Note: the PDK is modified. The flow below ran on ASAP7 with modified .lib files, in which the cells' delays, pin capacitances and power were randomly rescaled. The results are therefore not those of the original ASAP7. The other PDK files (.lef, .gds, wire RC) are unchanged.

**config.mk**
```make
export PLATFORM = asap7
export DESIGN_NAME = max_finder_stream
export DESIGN_NICKNAME = d
export VERILOG_FILES = /design/src/rtl/dnn_pkg.sv /design/src/rtl/argmax_lane.sv /design/src/rtl/max_finder_stream.sv
export SDC_FILE = /design/constraint.sdc
export NUM_CORES = 1
export LEC_CHECK = 0
export BUFFER_PORTS_ARGS = -buffer_cell BUFx2_ASAP7_75t_R
export CORE_UTILIZATION = 55
export CORNER = TC
export CTS_CLUSTER_DIAMETER = 30
export CTS_CLUSTER_SIZE = 28
export DETAILED_ROUTE_END_ITERATION = 12
export PLACE_DENSITY = 0.77
export RECOVER_POWER = 50
export SYNTH_ARGS = -nofsm -noshare
export SYNTH_HDL_FRONTEND = slang
export SYNTH_HIERARCHICAL = 1
export SYNTH_MINIMUM_KEEP_SIZE = 0
export SYNTH_SLANG_ARGS = --single-unit
export TC_NLDM_LIB_FILES = /design/modified/asap7sc7p5t_AO_RVT_TT_nldm_211120.lib /design/modified/asap7sc7p5t_INVBUF_RVT_TT_nldm_220122.lib /design/modified/asap7sc7p5t_OA_RVT_TT_nldm_211120.lib /design/modified/asap7sc7p5t_SIMPLE_RVT_TT_nldm_211120.lib /design/modified/asap7sc7p5t_SEQ_RVT_TT_nldm_220123.lib
```
**constraint.sdc**
```tcl
# times in ps, capacitances in fF
create_clock -name clk -period 1220 [get_ports clk]
set_input_delay 61 -clock clk [delete_from_list [all_inputs] [get_ports clk]]
set_output_delay 61 -clock clk [all_outputs]
set_load 1 [all_outputs]
```
**src/rtl/dnn_pkg.sv**
```systemverilog
// Types and constants shared by the DNN output-layer blocks.
package dnn_pkg;

    typedef enum logic [1:0] {MF_IDLE, MF_ACCUM, MF_DONE} mf_state_t;

    localparam logic MF_MODE_MAX = 1'b0;
    localparam logic MF_MODE_MIN = 1'b1;

endpackage

```
**src/rtl/argmax_lane.sv**
```systemverilog
// Combinational extreme-value finder across the M lanes of one beat.
// Only lanes set in the mask are eligible; the lowest lane index wins ties.
module argmax_lane
    import dnn_pkg::*;
#(
    parameter int width = 13,
    parameter int M     = 4,
    parameter int LW    = (M > 1) ? $clog2(M) : 1
) (
    input  logic [M-1:0][width-1:0] i_lanes,
    input  logic [M-1:0]            i_mask,
    input  logic                    i_mode,
    output logic [width-1:0]        o_val,
    output logic [LW-1:0]           o_idx
);

    logic w_found;

    // Strict comparison while scanning upward keeps the earliest lane on ties.
    always_comb begin
        w_found = 1'b0;
        o_val   = '0;
        o_idx   = '0;
        for (int l = 0; l < M; l++) begin
            if (i_mask[l] && (!w_found ||
                ((i_mode == MF_MODE_MIN) ? ($signed(i_lanes[l]) < $signed(o_val))
                                         : ($signed(i_lanes[l]) > $signed(o_val))))) begin
                o_val   = i_lanes[l];
                o_idx   = LW'(l);
                w_found = 1'b1;
            end
        end
    end

endmodule

```
**src/rtl/max_finder_stream.sv**
```systemverilog
// Streaming argmax/argmin over N signed values delivered M per beat.
// Keeps a running best across beats and presents it on a valid/ready output.
module max_finder_stream
    import dnn_pkg::*;
#(
    parameter int width    = 13,
    parameter int N        = 37,
    parameter int M        = 4,
    parameter int poswidth = $clog2(N)
) (
    input  logic                    clk,
    input  logic                    reset,
    input  logic                    in_valid,
    output logic                    in_ready,
    input  logic [M-1:0][width-1:0] in,
    input  logic                    mode,
    output logic                    out_valid,
    input  logic                    out_ready,
    output logic [width-1:0]        out,
    output logic [poswidth-1:0]     pos
);

    localparam int BEATS = (N + M - 1) / M;
    localparam int BW    = (BEATS > 1) ? $clog2(BEATS) : 1;
    localparam int LW    = (M > 1) ? $clog2(M) : 1;

    mf_state_t                r_state;
    logic [BW-1:0]            r_beat;
    logic signed [width-1:0]  r_best;
    logic [poswidth-1:0]      r_best_pos;
    logic                     r_mode;
    logic                     r_out_valid;
    logic [width-1:0]         r_out;
    logic [poswidth-1:0]      r_pos;

    logic [M-1:0]             w_mask;
    logic                     w_mode;
    logic signed [width-1:0]  w_lane_val;
    logic [LW-1:0]            w_lane_idx;
    logic [poswidth-1:0]      w_lane_pos;
    logic                     w_accept;
    logic                     w_last;
    logic                     w_take;
    logic signed [width-1:0]  w_next_val;
    logic [poswidth-1:0]      w_next_pos;

    // Lanes past element N-1 only occur on the final beat and are never eligible.
    for (genvar gi = 0; gi < M; gi++) begin : g_mask
        assign w_mask[gi] = ((32'(r_beat) * 32'(M) + 32'(gi)) < 32'(N));
    end

    assign w_mode = (r_state == MF_IDLE) ? mode : r_mode;

    argmax_lane #(
        .width (width),
        .M     (M),
        .LW    (LW)
    ) u_lane (
        .i_lanes (in),
        .i_mask  (w_mask),
        .i_mode  (w_mode),
        .o_val   (w_lane_val),
        .o_idx   (w_lane_idx)
    );

    assign in_ready   = !reset && (r_state != MF_DONE);
    assign w_accept   = in_valid && in_ready;
    assign w_lane_pos = poswidth'(32'(r_beat) * 32'(M) + 32'(w_lane_idx));

    // The beat counter is zero in IDLE, so a single-beat vector finishes immediately.
    assign w_last = (r_beat == BW'(BEATS - 1));
    assign w_take = (r_state == MF_IDLE) ||
                    ((r_mode == MF_MODE_MIN) ? (w_lane_val < r_best) : (w_lane_val > r_best));
    assign w_next_val = w_take ? w_lane_val : r_best;
    assign w_next_pos = w_take ? w_lane_pos : r_best_pos;

    always_ff @(posedge clk) begin
        if (reset) begin
            r_state     <= MF_IDLE;
            r_beat      <= '0;
            r_best      <= '0;
            r_best_pos  <= '0;
            r_mode      <= MF_MODE_MAX;
            r_out_valid <= 1'b0;
            r_out       <= '0;
            r_pos       <= '0;
        end else begin
            case (r_state)
                MF_IDLE, MF_ACCUM: begin
                    if (w_accept) begin
                        r_best     <= w_next_val;
                        r_best_pos <= w_next_pos;
                        if (r_state == MF_IDLE) begin
                            r_mode <= mode;
                        end
                        if (w_last) begin
                            r_beat      <= '0;
                            r_out       <= w_next_val;
                            r_pos       <= w_next_pos;
                            r_out_valid <= 1'b1;
                            r_state     <= MF_DONE;
                        end else begin
                            r_beat  <= r_beat + 1'b1;
                            r_state <= MF_ACCUM;
                        end
                    end
                end
                MF_DONE: begin
                    if (out_ready) begin
                        r_out_valid <= 1'b0;
                        r_state     <= MF_IDLE;
                    end
                end
                default: r_state <= MF_IDLE;
            endcase
        end
    end

    assign out_valid = r_out_valid;
    assign out       = r_out;
    assign pos       = r_pos;

endmodule
```
**asap7_excerpts/config.mk**
```make
# Some lines of asap7/config.mk
# A value set with ?= is a default, which the design's own settings replace.
export DONT_USE_CELLS          = *x1p*_ASAP7* *xp*_ASAP7*
export DONT_USE_CELLS          += SDF* ICG*
export MIN_ROUTING_LAYER       ?= M2
export MIN_CLK_ROUTING_LAYER   ?= M4
export MAX_ROUTING_LAYER       ?= M7
```
**asap7_excerpts/tech.lef**
```lef
# Some lines of asap7/lef/asap7_tech_1x_201209.lef
LAYER M1
  TYPE ROUTING ;
  DIRECTION VERTICAL ;
  PITCH 0.036 ;
  WIDTH 0.018 ;
END M1
LAYER M2
  TYPE ROUTING ;
  DIRECTION HORIZONTAL ;
  WIDTH 0.018 ;
  PITCH 0.045 0.036 ;
END M2
LAYER M3
  TYPE ROUTING ;
  DIRECTION VERTICAL ;
  PITCH 0.036 ;
  WIDTH 0.018 ;
END M3
LAYER M4
  TYPE ROUTING ;
  DIRECTION HORIZONTAL ;
  PITCH 0.048 ;
  WIDTH 0.024 ;
END M4
LAYER M5
  TYPE ROUTING ;
  DIRECTION VERTICAL ;
  PITCH 0.048 ;
  WIDTH 0.024 ;
END M5
LAYER M6
  TYPE ROUTING ;
  DIRECTION HORIZONTAL ;
  PITCH 0.064 ;
  WIDTH 0.032 ;
END M6
LAYER M7
  TYPE ROUTING ;
  DIRECTION VERTICAL ;
  PITCH 0.064 ;
  WIDTH 0.032 ;
  TYPE ROUTING ;
  DIRECTION VERTICAL ;
END M7
# Some lines of asap7/lef/asap7sc7p5t_28_R_1x_220121a.lef
SITE asap7sc7p5t
  CLASS CORE ;
  SIZE 0.054 BY 0.270 ;
END asap7sc7p5t
```
**asap7_excerpts/setRC.tcl**
```tcl
# Some lines of asap7/setRC.tcl
# Resistance in kohm and capacitance in fF, per um of wire. Final timing uses extracted values instead.
set_layer_rc -layer M2 -resistance 4.62311E-02 -capacitance 1.84542E-01
set_layer_rc -layer M3 -resistance 3.63251E-02 -capacitance 1.53955E-01
set_layer_rc -layer M4 -resistance 2.03083E-02 -capacitance 1.89434E-01
set_layer_rc -layer M5 -resistance 1.93005E-02 -capacitance 1.71593E-01
set_layer_rc -layer M6 -resistance 1.18619E-02 -capacitance 1.76146E-01
set_layer_rc -layer M7 -resistance 1.25311E-02 -capacitance 1.47030E-01
set_wire_rc -signal -resistance 3.23151E-02 -capacitance 1.73323E-01
set_wire_rc -clock -resistance 5.13971E-02 -capacitance 1.44549E-01
```
**asap7_excerpts/modified/cells.lib**
```liberty
/* modified .lib: these are not the original PDK's values */
/* An excerpt, not the whole library; the values are the modified ones that the flow read. It holds,
   for a selection of cell families, the type with the most total area after synthesis of run 1.
   Some cells of the worst setup path after layout of run 1 are included. Some of that path's arcs
   have their delay table, with only the index points near the path's slews and loads. Where several
   tables fit an arc's edges, the slowest sets its delay; tables that set no delay on this path are
   left out. Further tables are examples, with their first few index points only. Units and nominal
   conditions, the same in each file, are given once. Everything else is left out. */
/* /design/modified/asap7sc7p5t_AO_RVT_TT_nldm_211120.lib (modified) */
library (asap7sc7p5t_AO_RVT_TT_nldm_211120) {
  delay_model : table_lookup;
  capacitive_load_unit (1,ff);
  leakage_power_unit : "1pW";
  time_unit : "1ps";
  voltage_unit : "1V";
  nom_voltage : 0.7;
  lu_table_template (delay_template_7x7_x1) {
    variable_1 : input_net_transition;
    variable_2 : total_output_net_capacitance;
  }
  cell (AO21x1_ASAP7_75t_R) {
    area : 0.08748;
    leakage_power () {
      value : 211.119;
    }
    pin (Y) {
      direction : output;
      function : "(A1 * A2) + (B)";
      max_capacitance : 46.08;
    }
    pin (A1) {
      direction : input;
      capacitance : 0.572706;
    }
    pin (A2) {
      direction : input;
      capacitance : 0.587121;
    }
    pin (B) {
      direction : input;
      capacitance : 0.587859;
    }
  }
  cell (AOI211x1_ASAP7_75t_R) {
    area : 0.17496;
    pin (Y) {
      direction : output;
      function : "(!A1 * !B * !C) + (!A2 * !B * !C)";
      max_capacitance : 46.08;
      timing () {
        related_pin : "A1";
        timing_sense : negative_unate;
        timing_type : combinational;
        cell_rise (delay_template_7x7_x1) {
          index_1 ("10, 20, 40");
          index_2 ("0.72, 1.44");
          values ( \
            "16.1928, 20.8632", \
            "18.5985, 23.3255", \
            "22.0123, 27.3106" \
          );
        }
      }
    }
    pin (A1) {
      direction : input;
      capacitance : 0.845993;
    }
    pin (A2) {
      direction : input;
      capacitance : 0.93221;
    }
    pin (B) {
      direction : input;
      capacitance : 0.907092;
    }
    pin (C) {
      direction : input;
      capacitance : 0.993116;
    }
  }
}
/* /design/modified/asap7sc7p5t_INVBUF_RVT_TT_nldm_220122.lib (modified) */
library (asap7sc7p5t_INVBUF_RVT_TT_nldm_211120) {
  lu_table_template (delay_template_7x7_x1) {
    variable_1 : input_net_transition;
    variable_2 : total_output_net_capacitance;
  }
  cell (BUFx2_ASAP7_75t_R) {
    area : 0.0729;
    leakage_power () {
      value : 212.825;
    }
    pin (Y) {
      direction : output;
      function : "A";
      max_capacitance : 92.16;
    }
    pin (A) {
      direction : input;
      capacitance : 0.496879;
    }
  }
  cell (BUFx4f_ASAP7_75t_R) {
    area : 0.11664;
    pin (Y) {
      direction : output;
      function : "A";
      max_capacitance : 184.32;
      timing () {
        related_pin : "A";
        timing_sense : positive_unate;
        timing_type : combinational;
        cell_fall (delay_template_7x7_x1) {
          index_1 ("20, 40, 80");
          index_2 ("11.52, 23.04");
          values ( \
            "25.5418, 33.4502", \
            "30.8233, 38.7945", \
            "38.1109, 46.1721" \
          );
        }
      }
    }
    pin (A) {
      direction : input;
      capacitance : 0.933897;
    }
  }
  cell (INVx1_ASAP7_75t_R) {
    area : 0.04374;
    leakage_power () {
      value : 94.6438;
    }
    pin (Y) {
      direction : output;
      function : "!A";
      max_capacitance : 46.08;
      timing () {
        related_pin : "A";
        timing_sense : negative_unate;
        timing_type : combinational;
        cell_rise (delay_template_7x7_x1) {
          index_1 ("5, 10");
          index_2 ("0.72, 1.44, 2.88");
          values ( \
            "6.49272, 9.25077, 14.641", \
            "8.1774, 10.9189, 16.2741" \
          );
        }
      }
    }
    pin (A) {
      direction : input;
      capacitance : 0.657124;
    }
  }
}
/* /design/modified/asap7sc7p5t_OA_RVT_TT_nldm_211120.lib (modified) */
library (asap7sc7p5t_OA_RVT_TT_nldm_211120) {
  lu_table_template (delay_template_7x7_x1) {
    variable_1 : input_net_transition;
    variable_2 : total_output_net_capacitance;
  }
  power_lut_template (power_template_7x7_x1) {
    variable_1 : input_transition_time;
    variable_2 : total_output_net_capacitance;
  }
  cell (OA211x2_ASAP7_75t_R) {
    area : 0.11664;
    leakage_power () {
      value : 186.966;
    }
    pin (Y) {
      direction : output;
      function : "(A1 * B * C) + (A2 * B * C)";
      max_capacitance : 92.16;
      timing () {
        related_pin : "C";
        timing_sense : positive_unate;
        timing_type : combinational;
        when : "(A1 * A2 * B)";
        cell_fall (delay_template_7x7_x1) {
          index_1 ("5, 10, 20, 40");
          index_2 ("1.44, 2.88, 5.76");
          values ( \
            "31.825, 35.3122, 40.8635", \
            "33.2372, 36.7447, 42.2832", \
            "36.2094, 39.7132, 45.2259", \
            "42.8056, 46.3042, 51.8508" \
          );
        }
      }
      internal_power () {
        related_pin : "C";
        when : "(!A1 * A2 * B)";
        rise_power (power_template_7x7_x1) {
          index_1 ("5, 10");
          index_2 ("1.44, 2.88, 5.76");
          values ( \
            "0.224415, 0.231786, 0.241204", \
            "0.222064, 0.229602, 0.239667" \
          );
        }
      }
    }
    pin (A1) {
      direction : input;
      capacitance : 0.439283;
    }
    pin (A2) {
      direction : input;
      capacitance : 0.465217;
    }
    pin (B) {
      direction : input;
      capacitance : 0.354431;
    }
    pin (C) {
      direction : input;
      capacitance : 0.364009;
    }
  }
}
/* /design/modified/asap7sc7p5t_SIMPLE_RVT_TT_nldm_211120.lib (modified) */
library (asap7sc7p5t_SIMPLE_RVT_TT_nldm_211120) {
  lu_table_template (delay_template_7x7_x1) {
    variable_1 : input_net_transition;
    variable_2 : total_output_net_capacitance;
  }
  power_lut_template (power_template_7x7_x1) {
    variable_1 : input_transition_time;
    variable_2 : total_output_net_capacitance;
  }
  cell (AND2x2_ASAP7_75t_R) {
    area : 0.08748;
    leakage_power () {
      value : 250.143;
    }
    pin (Y) {
      direction : output;
      function : "(A * B)";
      max_capacitance : 92.16;
    }
    pin (A) {
      direction : input;
      capacitance : 0.492993;
    }
    pin (B) {
      direction : input;
      capacitance : 0.536848;
    }
  }
  cell (AND4x1_ASAP7_75t_R) {
    area : 0.10206;
    pin (Y) {
      direction : output;
      function : "(A * B * C * D)";
      max_capacitance : 46.08;
      timing () {
        related_pin : "A";
        timing_sense : positive_unate;
        timing_type : combinational;
        cell_rise (delay_template_7x7_x1) {
          index_1 ("10, 20");
          index_2 ("0.72, 1.44");
          values ( \
            "23.6916, 27.2804", \
            "25.9458, 29.5003" \
          );
        }
      }
    }
    pin (A) {
      direction : input;
      capacitance : 0.606512;
    }
    pin (B) {
      direction : input;
      capacitance : 0.563571;
    }
    pin (C) {
      direction : input;
      capacitance : 0.56029;
    }
    pin (D) {
      direction : input;
      capacitance : 0.579135;
    }
  }
  cell (MAJx2_ASAP7_75t_R) {
    area : 0.13122;
    leakage_power () {
      value : 245.801;
    }
    pin (Y) {
      direction : output;
      function : "(A * B) + (A * C) + (B * C)";
      max_capacitance : 92.16;
      timing () {
        related_pin : "A";
        timing_sense : positive_unate;
        timing_type : combinational;
        cell_rise (delay_template_7x7_x1) {
          index_1 ("5, 10, 20");
          index_2 ("1.44, 2.88, 5.76");
          values ( \
            "15.2645, 17.9732, 22.5723", \
            "16.3036, 19.0069, 23.6057", \
            "18.5821, 21.2748, 25.8731" \
          );
        }
      }
    }
    pin (A) {
      direction : input;
      capacitance : 0.597618;
    }
    pin (B) {
      direction : input;
      capacitance : 1.12771;
    }
    pin (C) {
      direction : input;
      capacitance : 0.95901;
    }
  }
  cell (NAND2x1_ASAP7_75t_R) {
    area : 0.08748;
    leakage_power () {
      value : 144.152;
    }
    pin (Y) {
      direction : output;
      function : "(!A) + (!B)";
      max_capacitance : 46.08;
      timing () {
        related_pin : "B";
        timing_sense : negative_unate;
        timing_type : combinational;
        cell_rise (delay_template_7x7_x1) {
          index_1 ("10, 20");
          index_2 ("0.72, 1.44, 2.88");
          values ( \
            "6.91016, 8.95465, 12.9488", \
            "9.04971, 11.4103, 15.403" \
          );
        }
      }
      internal_power () {
        related_pin : "B";
        rise_power (power_template_7x7_x1) {
          index_1 ("5, 10, 20");
          index_2 ("0.72, 1.44, 2.88");
          values ( \
            "0.27727, 0.288299, 0.297233", \
            "0.266362, 0.275003, 0.284999", \
            "0.255571, 0.262146, 0.272106" \
          );
        }
      }
    }
    pin (A) {
      direction : input;
      capacitance : 1.11891;
    }
    pin (B) {
      direction : input;
      capacitance : 1.11907;
    }
  }
  cell (NOR2x1_ASAP7_75t_R) {
    area : 0.08748;
    leakage_power () {
      value : 110.785;
    }
    pin (Y) {
      direction : output;
      function : "(!A * !B)";
      max_capacitance : 46.08;
      timing () {
        related_pin : "A";
        timing_sense : negative_unate;
        timing_type : combinational;
        cell_rise (delay_template_7x7_x1) {
          index_1 ("5, 10, 20");
          index_2 ("0.72, 1.44, 2.88");
          values ( \
            "6.45732, 8.40936, 12.2549", \
            "7.50346, 9.4709, 13.3364", \
            "9.16443, 11.3537, 15.24" \
          );
        }
      }
    }
    pin (A) {
      direction : input;
      capacitance : 1.28174;
    }
    pin (B) {
      direction : input;
      capacitance : 1.30199;
    }
  }
  cell (OR3x1_ASAP7_75t_R) {
    area : 0.08748;
    leakage_power () {
      value : 196.585;
    }
    pin (Y) {
      direction : output;
      function : "(A) + (B) + (C)";
      max_capacitance : 46.08;
      timing () {
        related_pin : "A";
        timing_sense : positive_unate;
        timing_type : combinational;
        cell_rise (delay_template_7x7_x1) {
          index_1 ("5, 10");
          index_2 ("0.72, 1.44, 2.88");
          values ( \
            "13.7038, 16.8559, 22.8461", \
            "15.4298, 18.5759, 24.5756" \
          );
        }
      }
    }
    pin (A) {
      direction : input;
      capacitance : 0.739386;
    }
    pin (B) {
      direction : input;
      capacitance : 0.691328;
    }
    pin (C) {
      direction : input;
      capacitance : 0.691685;
    }
  }
  cell (XNOR2x2_ASAP7_75t_R) {
    area : 0.16038;
    leakage_power () {
      value : 418.67;
    }
    pin (Y) {
      direction : output;
      function : "(A * B) + (!A * !B)";
      max_capacitance : 92.16;
      timing () {
        related_pin : "A";
        timing_sense : positive_unate;
        timing_type : combinational;
        when : "B";
        cell_rise (delay_template_7x7_x1) {
          index_1 ("5, 10, 20");
          index_2 ("1.44, 2.88, 5.76");
          values ( \
            "17.8753, 20.892, 26.0726", \
            "18.8178, 21.8341, 27.0158", \
            "20.6529, 23.6592, 28.8216" \
          );
        }
      }
    }
    pin (A) {
      direction : input;
      capacitance : 1.16719;
    }
    pin (B) {
      direction : input;
      capacitance : 1.12842;
    }
  }
}
/* /design/modified/asap7sc7p5t_SEQ_RVT_TT_nldm_220123.lib (modified) */
library (asap7sc7p5t_SEQ_RVT_TT_nldm_220123) {
  lu_table_template (delay_template_7x7) {
    variable_1 : input_net_transition;
    variable_2 : total_output_net_capacitance;
  }
  power_lut_template (passive_power_template_7x1) {
    variable_1 : input_transition_time;
  }
  cell (DFFHQNx1_ASAP7_75t_R) {
    area : 0.2916;
    leakage_power () {
      value : 300.955;
    }
    pin (QN) {
      direction : output;
      function : "IQN";
      max_capacitance : 46.08;
      timing () {
        related_pin : "CLK";
        timing_sense : non_unate;
        timing_type : rising_edge;
        cell_fall (delay_template_7x7) {
          index_1 ("20, 40");
          index_2 ("0.72, 1.44");
          values ( \
            "53.9352, 59.5342", \
            "59.9674, 65.5577" \
          );
        }
      }
    }
    pin (CLK) {
      direction : input;
      capacitance : 0.493725;
      internal_power () {
        when : "(!D * !QN)";
        fall_power (passive_power_template_7x1) {
          index_1 ("5, 10");
          values ( \
            "1.02717, 1.02102" \
          );
        }
      }
    }
    pin (D) {
      direction : input;
      capacitance : 0.581175;
    }
    ff (IQN,IQNN) {
      clocked_on : "CLK";
      next_state : "!D";
    }
  }
}
```
The following results are with the modified .lib, not the original.
Cells and area after synthesis of run 1, for the excerpt's cell types
- instances and area (cell ; count ; total area (sq um)):
    DFFHQNx1 ; 46 ; 13.414
    NAND2x1 ; 80 ; 6.998
    OA211x2 ; 46 ; 5.365
    NOR2x1 ; 53 ; 4.636
    AO21x1 ; 48 ; 4.199
    AND2x2 ; 45 ; 3.937
    INVx1 ; 80 ; 3.499
    BUFx2 ; 43 ; 3.135
    OR3x1 ; 27 ; 2.362
    AND4x1 ; 19 ; 1.939
    XNOR2x2 ; 12 ; 1.925
    MAJx2 ; 8 ; 1.050
    AOI211x1 ; 2 ; 0.350
    other types (32) ; 293 ; 38.462
    total ; 802 ; 91.271

Cell delays on the worst setup path of the routed design of run 1
Extracted parasitics: loads include the wires, and delays are computed at the effective capacitance, not at the whole load.
- path type: register to register
- clock arrival at the launching flip-flop: 46.2 ps
- arcs (cell ; arc ; edges ; input wire delay (ps) ; input slew (ps) ; fanout ; load capacitance (fF) ; cell delay (ps) ; output arrival (ps)):
    DFFHQNx1 ; CLK -> QN ; rise -> fall ; 0.0 ; 20.6 ; 2 ; 1.24 ; 58.1 ; 104.3
    AO21x1 ; B -> Y ; fall -> fall ; 0.1 ; 24.7 ; 1 ; 1.29 ; 31.1 ; 135.5
    BUFx6f ; A -> Y ; fall -> fall ; 0.2 ; 15.4 ; 12 ; 13.10 ; 19.8 ; 155.5
    BUFx6f ; A -> Y ; fall -> fall ; 1.3 ; 18.7 ; 14 ; 13.30 ; 21.7 ; 178.5
    AND2x2 ; A -> Y ; fall -> fall ; 2.5 ; 19.2 ; 3 ; 3.55 ; 25.2 ; 206.2
    NAND2x1 ; B -> Y ; fall -> rise ; 0.3 ; 14.9 ; 1 ; 0.75 ; 8.0 ; 214.6
    AND4x1 ; A -> Y ; rise -> rise ; 0.1 ; 10.8 ; 2 ; 1.22 ; 26.3 ; 241.0
    AND5x1 ; E -> Y ; rise -> rise ; 0.1 ; 16.4 ; 3 ; 2.59 ; 42.7 ; 283.7
    NAND2x1 ; A -> Y ; rise -> fall ; 0.2 ; 27.9 ; 4 ; 3.96 ; 15.0 ; 298.9
    AOI211x1 ; A1 -> Y ; fall -> rise ; 0.3 ; 20.7 ; 1 ; 1.03 ; 20.7 ; 320.0
    OA31x2 ; A2 -> Y ; rise -> rise ; 0.1 ; 29.1 ; 6 ; 4.70 ; 35.4 ; 355.5
    BUFx3 ; A -> Y ; rise -> rise ; 0.5 ; 25.2 ; 8 ; 7.90 ; 25.2 ; 381.2
    [12 not listed] ; -- ; -- ; -- ; -- ; -- ; -- ; -- ; --
    BUFx3 ; A -> Y ; fall -> fall ; 0.4 ; 24.0 ; 7 ; 4.04 ; 22.0 ; 893.0
    OA211x2 ; A2 -> Y ; fall -> fall ; 0.2 ; 11.9 ; 1 ; 0.75 ; 27.1 ; 920.3
    AO21x2 ; B -> Y ; fall -> fall ; 0.1 ; 11.9 ; 4 ; 4.27 ; 36.5 ; 956.9
    AO22x1 ; A2 -> Y ; fall -> fall ; 1.0 ; 24.7 ; 1 ; 0.55 ; 31.9 ; 989.8
    OA211x2 ; C -> Y ; fall -> fall ; 0.1 ; 12.2 ; 1 ; 0.56 ; 31.7 ; 1021.6
    OA211x2 ; A1 -> Y ; fall -> fall ; 0.0 ; 10.7 ; 1 ; 1.29 ; 28.1 ; 1049.7
    AO211x2 ; B -> Y ; fall -> fall ; 0.2 ; 12.8 ; 2 ; 2.12 ; 30.2 ; 1080.0
    AO32x2 ; A3 -> Y ; fall -> fall ; 0.2 ; 14.8 ; 4 ; 3.58 ; 50.3 ; 1130.5
    BUFx4f ; A -> Y ; fall -> fall ; 0.2 ; 25.4 ; 17 ; 12.01 ; 25.4 ; 1156.1
    OA31x2 ; A3 -> Y ; fall -> fall ; 3.9 ; 25.5 ; 3 ; 2.74 ; 27.8 ; 1187.8
    BUFx6f ; A -> Y ; fall -> fall ; 0.2 ; 15.5 ; 12 ; 14.92 ; 21.1 ; 1209.1
    OAI22x1 ; A2 -> Y ; fall -> rise ; 3.7 ; 22.6 ; 1 ; 0.85 ; 13.6 ; 1226.4
- data arrival time: 1226.5 ps
- required time: 1250.7 ps
- setup slack: 24.2 ps

The following results are with the modified .lib, not the original.
==> results of run 1 <==
worst reg2reg max path: cells and delay by family (launching register included):
family                 cells  stage delay, ps
AOI/OAI and AO/OA         18             590
and+or+nand+nor           11             394
DFF                        1              58
buffers and inverters      6             138
synth_stat cells (20+ instances only):
cell type	number
AND2x2	45
AND3x1	37
AO21x1	48
BUFx2	43
DFFHQNx1	46
INVx1	80
NAND2x1	80
NOR2x1	53
OA211x2	46
OA21x2	20
OR2x2	23
OR3x1	27
cells by family after synthesis:
logic type / Yosys count / share of synthesized area
fa+ha+maj: 9 / 0.01310
flops: 46 / 0.1470
buf+inv: 145 / 0.1018
compound gates: 262 / 0.3776
xor+xnor: 23 / 0.04058
simple gates: 317 / 0.3200
registers in the layout, indices dropped and copies added (netlist names):
name	flops
r_mode	1
r_best_pos	6
out	13
r_beat	4
out_valid	1
r_state	2
r_best	13
pos	6
layer usage:
layer	share of wire	wire (um)
M7	0	0
M6	0	0
M5	0.029	60
M4	0.099	206
M3	0.49	1022
M2	0.38	791
worst min path at each step:
| stage | startpoint | to | slack, ps |
|---|---|---|---|
| finish | out_ready | r_state[1] | 50 |
| global route | out_ready | r_state[1] | 50 |
| CTS | out_ready | r_state[1] | 50 |
| detailed placement | r_best_pos[5] | r_best_pos[5] | 54 |
| global placement | r_best_pos[2] | r_best_pos[2] | 53 |
| floorplan | r_best_pos[2] | r_best_pos[2] | 51 |
cells in the final DEF, fill, tap and decap left out, types with 9 or more instances in the layout:
master    count
AND2x2       45
AND3x1       37
AND4x1       19
AO211x2      11
AO21x1       46
AO21x2       12
AO221x1      15
AO32x1       14
AOI21x1       9
BUFx2        80
BUFx3        36
DFFHQNx1     46
INVx1        80
NAND2x1      80
NOR2x1       54
OA211x2      46
OA21x2       20
OA31x2       12
OAI21x1      16
OAI22x1      19
OR2x2        23
OR3x1        27
XNOR2x2      12
XOR2x2       10
metrics by stage:
step,instance area (um^2),util
global route,98.93,0.6066
global placement,96.61,0.5923
floorplan,91.27,-
detailed placement,96.61,0.5923
CTS,97.58,0.5983
finish,98.93,0.6066
power by group through the flow:
stage	registers (mW)	logic, mW	clock network (mW)
4_1_cts	0.0974	0.194	0.0229
5_1_grt	0.0976	0.207	0.0243
2_1_floorplan	0.0993	0.179	0
6_report	0.0974	0.201	0.0230
3_3_place_gp	0.101	0.190	0
3_5_place_dp	0.101	0.193	0
cell type report:
| class | instances | area [um^2] |
|---|---|---|
| inverter | 81 | 3.572 |
| clock buffer | 7 | 0.6561 |
| sequential | 46 | 13.41 |
| multi-input combinational | 612 | 68.72 |
| timing repair buffer | 121 | 9.827 |
| fill | 874 | 64.17 |
| tap | 94 | 2.741 |
repair_timing:
item,in CTS,in global routing
gates cloned,0,1
hold endpoints to repair,0,0
resized for setup,0,6
setup buffers,3,12
setup endpoints to repair,19,38
pin swaps,0,12
==> out/results.tsv, run 1 <==
metric	value	unit
core-area	163.1	um^2
drt_iter0_drc	271	
finalClockSkew	2.837	ps
ys.flop_type	DFFHQNx1	
internal-power	0.2151	mW
route.detailed.drc	0	
synthTopCellsByArea	DFFHQNx1 (15%), NAND2x1 (7.7%), OA211x2 (5.9%), NOR2x1 (5.1%), AO21x1 (4.6%)	
cp_data_arrival_time	1226	ps
power	0.3216	mW
dr_total_vias	7842	
drive_above_1_share	0.4083	
startpoint_type	flop	
ys_ff_latch	46	
setup_ws	24.21	ps
synth_top_area_share	0.1470	
dpl.hpwl	1685	um
crit_required	1251	ps
grt_pass1_vias	6965	
hold_buffers	0	
grt_max_degree	38	
final_hold_viol_count	0	
use_m4	0.02292	
clockRootBuffer	BUFx4	
portBuffers	77	
crit_fanout	17	
crit_end	r_best[11]	
maxSlewHeadroom	0.2382	
gp_congestion	0.5899	
area.growth.synth_to_final	8.386	%
design.portCount	78	
synth_cells	802	
place_inst	938	
synth_fp_nets	859	
finalCriticalPeriod	1196	ps
period_share	0.9802	
ir_drop	0.0009442	V
grt_pass1_wl	3284	um
crit_family	compound AO/OA/AOI/OAI gates	
synth_area	91.27	um^2
cellPowerDensity	3251	nW/um^2
drt_wl_total	2081	um
dieArea	221.5	um^2
max_freq	836.3	MHz
htree_levels	2	
synth.distinct_cells	45	
reg2reg_to	r_best[11]	
dieWidth	14.88	um
setup_viol	0	
track_usage	0.1090	
clock_sinks	46	
viasPerCell	8.160	
insertion_delay	46	ps
fin_nets	924	
yosysTopAreaCell	DFFHQNx1	
overflow	0	
timing.hold.ws	49.82	ps
worstSetupPathType	flop to flop	
combPwrFrac	0.626	
fin_setup_tns	0	ps
worstHoldPathType	primary input to flop	
sw_frac_of_total	0.3309	
diodes	0	
whs_path_depth	4	
maxSlewViolCount	0	
ys_seq_area_frac	0.1470	
p_sw	0.1064	mW
crit_buf_inv	6	
yosys_warnings	33	
tightestPinTransition	243.8	ps
m3_usage	0.2224	
cp_slowest_cell	OR5x1	
cap_violations	0	
drt-pass1-iter-count	4	
p_clk_frac	0.072	
clk_pin_slew	21	ps
synthArstFlopShare	0	
wl_per_cell	2.165	um
r2r_cells	35	
pre_cts_slack	-0.9680	ps
rows	47	
p_seq_frac	0.303	
cp_num_cells	35	
worst_setup_path_end_kind	flop	
top_usage_layer	M2	
die_h	14.88	um
status	complete, no violations	
grt_use_m2	0.2573	
rrSetupSlack	24	ps
ant_nets	0	
cts_buffers	5	
cts_tree	built	
stdcell_count	961	
clock_path_buffers	2	
p_leak	125.0	nW
slowest_delay	60	ps
syn_area_per_cell	0.1138	um^2
r2r-start	r_beat[3]	
cp-startpoint	r_beat[3]	
start_util	0.5596	
No activity file was read; power rests on OpenSTA's default activity.
==> run 2: changes to the inputs <==
--- a/config.mk
+++ b/config.mk
@@ -6,16 +6,14 @@
 export NUM_CORES = 1
 export LEC_CHECK = 0
 export BUFFER_PORTS_ARGS = -buffer_cell BUFx2_ASAP7_75t_R
-export CORE_UTILIZATION = 55
+export CORE_UTILIZATION = 54
 export CORNER = TC
 export CTS_CLUSTER_DIAMETER = 30
 export CTS_CLUSTER_SIZE = 28
 export DETAILED_ROUTE_END_ITERATION = 12
-export PLACE_DENSITY = 0.77
+export PLACE_DENSITY = 0.76
 export RECOVER_POWER = 50
 export SYNTH_ARGS = -nofsm -noshare
 export SYNTH_HDL_FRONTEND = slang
-export SYNTH_HIERARCHICAL = 1
-export SYNTH_MINIMUM_KEEP_SIZE = 0
 export SYNTH_SLANG_ARGS = --single-unit
 export TC_NLDM_LIB_FILES = /design/modified/asap7sc7p5t_AO_RVT_TT_nldm_211120.lib /design/modified/asap7sc7p5t_INVBUF_RVT_TT_nldm_220122.lib /design/modified/asap7sc7p5t_OA_RVT_TT_nldm_211120.lib /design/modified/asap7sc7p5t_SIMPLE_RVT_TT_nldm_211120.lib /design/modified/asap7sc7p5t_SEQ_RVT_TT_nldm_220123.lib
The following results are with the modified .lib, not the original.
==> run 2 against run 1 <==
  * Fmax increased by 0.59%
  * Count of clock-buffer cells in the layout decreased by 1
  * First-iteration DRC count decreased by 18%
  * Die area decreased by 5.3%
  * Via count decreased by 9.6%
  * Critical endpoint is now r_best_pos[4]
  * Highest routed layer unchanged
==> out/results.tsv, run 2 <==
metric	value	unit
setup_ws	31.27	ps
ant_nets	0	
grt_pass1_vias	6394	
power	0.3132	mW
stdcell_count	880	
maxSlewHeadroom	0.3899	
ys.flop_type	DFFHQNx1	
synth_comb_area_leader	compound AO/OA/AOI/OAI gates	
area.growth.synth_to_final	6.637	%
synthAdderAreaFrac	0.02183	
cellPowerDensity	3491	nW/um^2
drt-pass1-iter-count	4	
synth_area	84.14	um^2
dieWidth	14.48	um
cts_buffers	5	
r2r-start	r_beat[1]	
fin_setup_tns	0	ps
track_usage	0.1077	
period_share	0.9744	
core-area	150.9	um^2
grt_max_degree	33	
hold_buffers	0	
cp_slowest_cell	OR3x2	
clockRootBuffer	BUFx4	
drive_above_1_share	0.3810	
ys_seq_area_frac	0.1594	
synthTopCellsByArea	DFFHQNx1 (16%), NAND2x1 (6.2%), AO21x1 (6.0%), INVx1 (4.9%), AND2x2 (4.3%)	
insertion_delay	47	ps
synthArstFlopShare	0	
yosysTopAreaCell	DFFHQNx1	
synth_top_area_share	0.1594	
min_from	out_ready	
design.portCount	78	
place_inst	864	
startpoint_type	flop	
synth.distinct_cells	45	
cts_tree	built	
rsz0062_at_grt	false	
synthSimpleGateAreaFrac	0.2902	
fin_nets	846	
finalClockSkew	3.994	ps
crit_fanout	29	
overflow	0	
worst_setup_path_end_kind	flop	
cap_violations	0	
final_common_cell	INVx1	
ir_drop	0.001125	V
synth_compound_area_frac	0.3819	
drt_wl_total	1878	um
viasPerCell	8.059	
portBuffers	77	
final_hold_viol_count	0	
synth_cells	747	
whs_path_depth	3	
reg2reg_to	r_best_pos[4]	
yosys_warnings	1	
synth_fp_nets	804	
gp_congestion	0.5986	
yosysMostFrequentCell	INVx1	
die_h	14.48	um
grt_pass1_wl	3027	um
htree_levels	2	
setup_viol	0	
rows	45	
whs_endpoint	r_state[1]	
crit_required	1261	ps
route.detailed.drc	0	
cp_data_arrival_time	1229	ps
synth_xor_area_frac	0.03275	
dr_total_vias	7092	
ys_top_cells_by_count	INVx1 (95), NAND2x1 (60), AO21x1 (58)	
finalCriticalPeriod	1189	ps
syn_area_per_cell	0.1126	um^2
wl_per_cell	2.134	um
layout_common_cells	INVx1 (95), BUFx2 (79), AO21x1 (58)	
tightestPinTransition	195.2	ps
clock_path_buffers	2	
ys_ff_latch	46	
worstHoldPathType	primary input to flop	
diodes	0	
clock_sinks	46	
maxSlewViolCount	0	
start_util	0.5576	
slowest_delay	65	ps
max_freq	841.2	MHz
worstSetupPathType	flop to flop	
drt_iter0_drc	221	
pre_cts_slack	-36.57	ps
rrSetupSlack	31	ps
dieArea	209.7	um^2
crit_top_cell	AO21x1	
p_leak	113.6	nW
status	complete, no violations	
dpl.hpwl	1521	um
r2r_cells	35	
clk_pin_slew	23	ps
-- run 2: cell count changes after synthesis, sizes merged, moves of 6 or more --
cell	previous run	this run
AND5	8	2
AO22	6	14
AO32	15	27
INV	81	95
NAND2	80	60
NOR2	54	20
NOR3	0	6
OA21	20	31
OA211	46	20
OAI21	16	25
OAI22	19	3
XOR2	10	2
-- run 2: cells by family after synthesis --
family                   Yosys count
AO/OA/AOI/OAI                    258
AND/OR/NAND/NOR                  257
XOR/XNOR                          17
buffers and inverters            155
adder cells (fa/ha/maj)           14
flip-flops                        46
-- run 2: through the flow --
stage | hold slack, ps | utilization | area (um^2)
2_1_floorplan | 64.02 | - | 84.14
4_1_cts | 31.75 | 0.5902 | 89.07
6_report | 32.42 | 0.5946 | 89.73
3_5_place_dp | 66.06 | 0.5824 | 87.89
5_1_grt | 31.14 | 0.5946 | 89.73
3_3_place_gp | 65.48 | 0.5824 | 87.89
-- run 2: cell type report --
| type | count | area [um^2] |
|---|---|---|
| multi-input cells | 546 | 61.38 |
| fillers | 812 | 61.18 |
| flip-flops and latches | 46 | 13.41 |
| repair buffers | 95 | 7.407 |
| inverters | 95 | 4.155 |
| well taps | 90 | 2.624 |
| clock buffers | 6 | 0.5832 |
| clock inverters | 2 | 0.1604 |
-- run 2: worst max-delay path by stage --
| stage | to | startpoint | depth (start not counted) | slack, ps |
|---|---|---|---|---|
| 6_report | r_best_pos[4] | r_beat[1] | 35 | 31 |
| 5_1_grt | r_best_pos[1] | r_beat[3] | 36 | 6 |
| 4_1_cts | r_best_pos[4] | r_beat[3] | 31 | 6 |
| 3_5_place_dp | out[1] | r_beat[3] | 29 | -37 |
| 3_3_place_gp | out[6] | r_beat[3] | 29 | -16 |
| 2_1_floorplan | r_best[10] | r_beat[1] | 32 | 92 |
-- run 2: what timing repair did --
item,CTS,global route
pin swaps,2,3
cloned,0,0
hold endpoints to repair,0,0
gates resized for setup,3,1
setup buffers,3,5
endpoints found under the setup margin,33,33
-- run 2: power breakdown --
| group | switching [mW] | leakage [nW] | internal, mW | total, mW |
|---|---|---|---|---|
| logic | 0.0872 | 98.9 | 0.106 | 0.193 |
| clock network | 0.0151 | 1.37 | 0.00972 | 0.0248 |
| registers | 0.00428 | 13.3 | 0.0911 | 0.0954 |
| total | 0.107 | 114 | 0.207 | 0.313 |
-- run 2: per-layer routing --
metal,wire length [um],track usage
M5,57,0.02436
M4,191,0.02150
M7,0,0
M3,961,0.2284
M2,668,0.2442
M6,0,0
-- run 2: worst max-delay path, delay by kind of cell (launching register included) --
family                    cells  cell delay [ps]
buffers and inverters         7              184
DFF                           1               61
AOI/OAI and AO/OA            17              553
xor gates and xnor gates      2               50
and+or+nand+nor               9              308
==> run 3: changes to the inputs <==
--- a/config.mk
+++ b/config.mk
@@ -6,13 +6,15 @@
 export NUM_CORES = 1
 export LEC_CHECK = 0
 export BUFFER_PORTS_ARGS = -buffer_cell BUFx2_ASAP7_75t_R
-export CORE_UTILIZATION = 54
+export CORE_UTILIZATION = 55
 export CORNER = TC
+export CTS_BUF_LIST = BUFx4_ASAP7_75t_R
 export CTS_CLUSTER_DIAMETER = 30
 export CTS_CLUSTER_SIZE = 28
 export DETAILED_ROUTE_END_ITERATION = 12
-export PLACE_DENSITY = 0.76
-export RECOVER_POWER = 50
+export GPL_TIMING_DRIVEN = 1
+export PLACE_DENSITY = 0.77
+export RECOVER_POWER = 25
 export SYNTH_ARGS = -nofsm -noshare
 export SYNTH_HDL_FRONTEND = slang
 export SYNTH_SLANG_ARGS = --single-unit
The following results are with the modified .lib, not the original.
==> run 3 against run 2 <==
  * Global-route usage increased by 0.56 points
  * Register-to-register slack worse by 3 ps
  * Largest power group unchanged
  * Combinational power barely moved
  * Sequential power is essentially flat
  * Worst setup slack got worse by 3.3 ps
  * Cell area decreased by 0.13%
  * Wire length rose by 4.0%
  * Worst hold slack lost 1.2 ps
  * Cell count unchanged
==> out/results.tsv, run 3 (synthesis gave the netlist of run 2 again) <==
metric	value	unit
grt_pass1_wl	3120	um
r2r_cells	32	
design.portCount	78	
viasPerCell	8.063	
rows	45	
timing.hold.ws	31.24	ps
ir_drop	0.001200	V
min_from	out_ready	
dpl.hpwl	1569	um
status	complete, no violations	
dieWidth	14.37	um
maxSlewViolCount	0	
insertion_delay	47	ps
final_hold_viol_count	0	
grt_max_degree	33	
finalClockSkew	3.063	ps
p_leak	113.6	nW
drive_above_1_share	0.3797	
cellPowerDensity	3512	nW/um^2
period_share	0.9771	
n_fill_cell	837	
regArea	13.41	um^2
cp_slowest_cell	OR5x1	
fin_area	89.61	um^2
postPlaceCellArea	88.15	um^2
clk_pin_slew	23	ps
crit_required	1263	ps
hold_buffers	0	
dieArea	206.4	um^2
clock_sinks	46	
gp_congestion	0.6050	
htree_levels	2	
diodes	0	
final_common_cell	INVx1	
crit_top_cell	BUFx3	
drt_iter0_drc	208	
slowest_delay	81	ps
cap_violations	0	
power	0.3147	mW
area.growth.synth_to_final	6.498	%
overflow	0	
route.detailed.drc	0	
core-area	149.6	um^2
startpoint_type	flop	
rrSetupSlack	28	ps
clockRootBuffer	BUFx4	
start_util	0.5625	
clock_path_buffers	2	
cp_data_arrival_time	1235	ps
maxSlewHeadroom	0.4097	
crit_end	out[0]	
ant_nets	0	
dr_total_vias	7095	
fin_nets	846	
cts_buffers	5	
track_usage	0.1134	
rsz0062_at_grt	false	
cp-startpoint	r_beat[2]	
worst_setup_path_end_kind	flop	
drt_wl_total	1953	um
layout_common_cells	INVx1 (95), BUFx2 (77), NAND2x1 (58)	
max_freq	838.9	MHz
worstHoldPathType	primary input to flop	
grt_pass1_vias	6568	
crit_fanout	18	
reg2reg_to	out[0]	
multi_input_area	61.28	um^2
portBuffers	77	
wl_per_cell	2.219	um
pre_cts_slack	-35.09	ps
die_h	14.37	um
worstSetupPathType	flop to flop	
drt-pass1-iter-count	4	
r2r-start	r_beat[2]	
fin_setup_tns	0	ps
tightestPinTransition	188.9	ps
cts_tree	built	
setup_viol	0	
setup_ws	27.97	ps
finalCriticalPeriod	1192	ps
run 3: final cells by class:
class / instances / share of cell area
Clock buffer: 6 / 0.006834
Clock inverter: 2 / 0.001790
Inverter: 95 / 0.04637
Multi-Input combinational cell: 546 / 0.6839
Sequential cell: 46 / 0.1497
Tap cell: 90 / 0.02929
Timing Repair Buffer: 95 / 0.08217
run 3: power breakdown:
group	total [mW]	internal [mW]	leakage [nW]	switching [mW]
Clock	0.0258	0.0104	1.45	0.0155
Combinational	0.193	0.105	98.8	0.0881
Sequential	0.0954	0.0911	13.3	0.00429
run 3: critical path: cells and delay by family, from the launching register on:
family / cells / cell delay, ps
AO/OA/AOI/OAI: 15 / 527
XOR/XNOR: 1 / 22
buffers and inverters: 4 / 107
flip-flops: 1 / 60
AND/OR/NAND/NOR: 12 / 458
run 3: what timing repair did:
item	CTS	global route
hold endpoints to repair	0	0
resized for setup	2	1
setup endpoints to repair	24	19
setup buffers	3	2
pin swaps	3	1
run 3: how the worst min path moves through the flow:
stage | to | slack, ps | cells after the start
after global placement | out_valid | 65 | 2
after floorplan | out_valid | 64 | 2
after global routing | r_state[1] | 28 | 3
final | r_state[1] | 31 | 3
after detailed placement | out_valid | 66 | 2
after CTS | r_state[1] | 29 | 3
run 3: through the flow:
step | util | instances
2_1_floorplan | - | 747
3_3_place_gp | 0.5893 | 867
3_5_place_dp | 0.5893 | 867
4_1_cts | 0.5974 | 878
5_1_grt | 0.5990 | 880
6_report | 0.5990 | 880
run 3: layer usage:
metal | share of wire | global-route usage | wire [um] | up-vias
M3 | 0.52 | 0.2463 | 1019 | 492
M5 | 0.035 | 0.02757 | 69 | 0
M2 | 0.33 | 0.2446 | 653 | 3747
M4 | 0.11 | 0.02627 | 211 | 86
M6 | 0 | 0 | 0 | 0
M7 | 0 | 0 | 0 | -
M1 | - | - | - | 2770
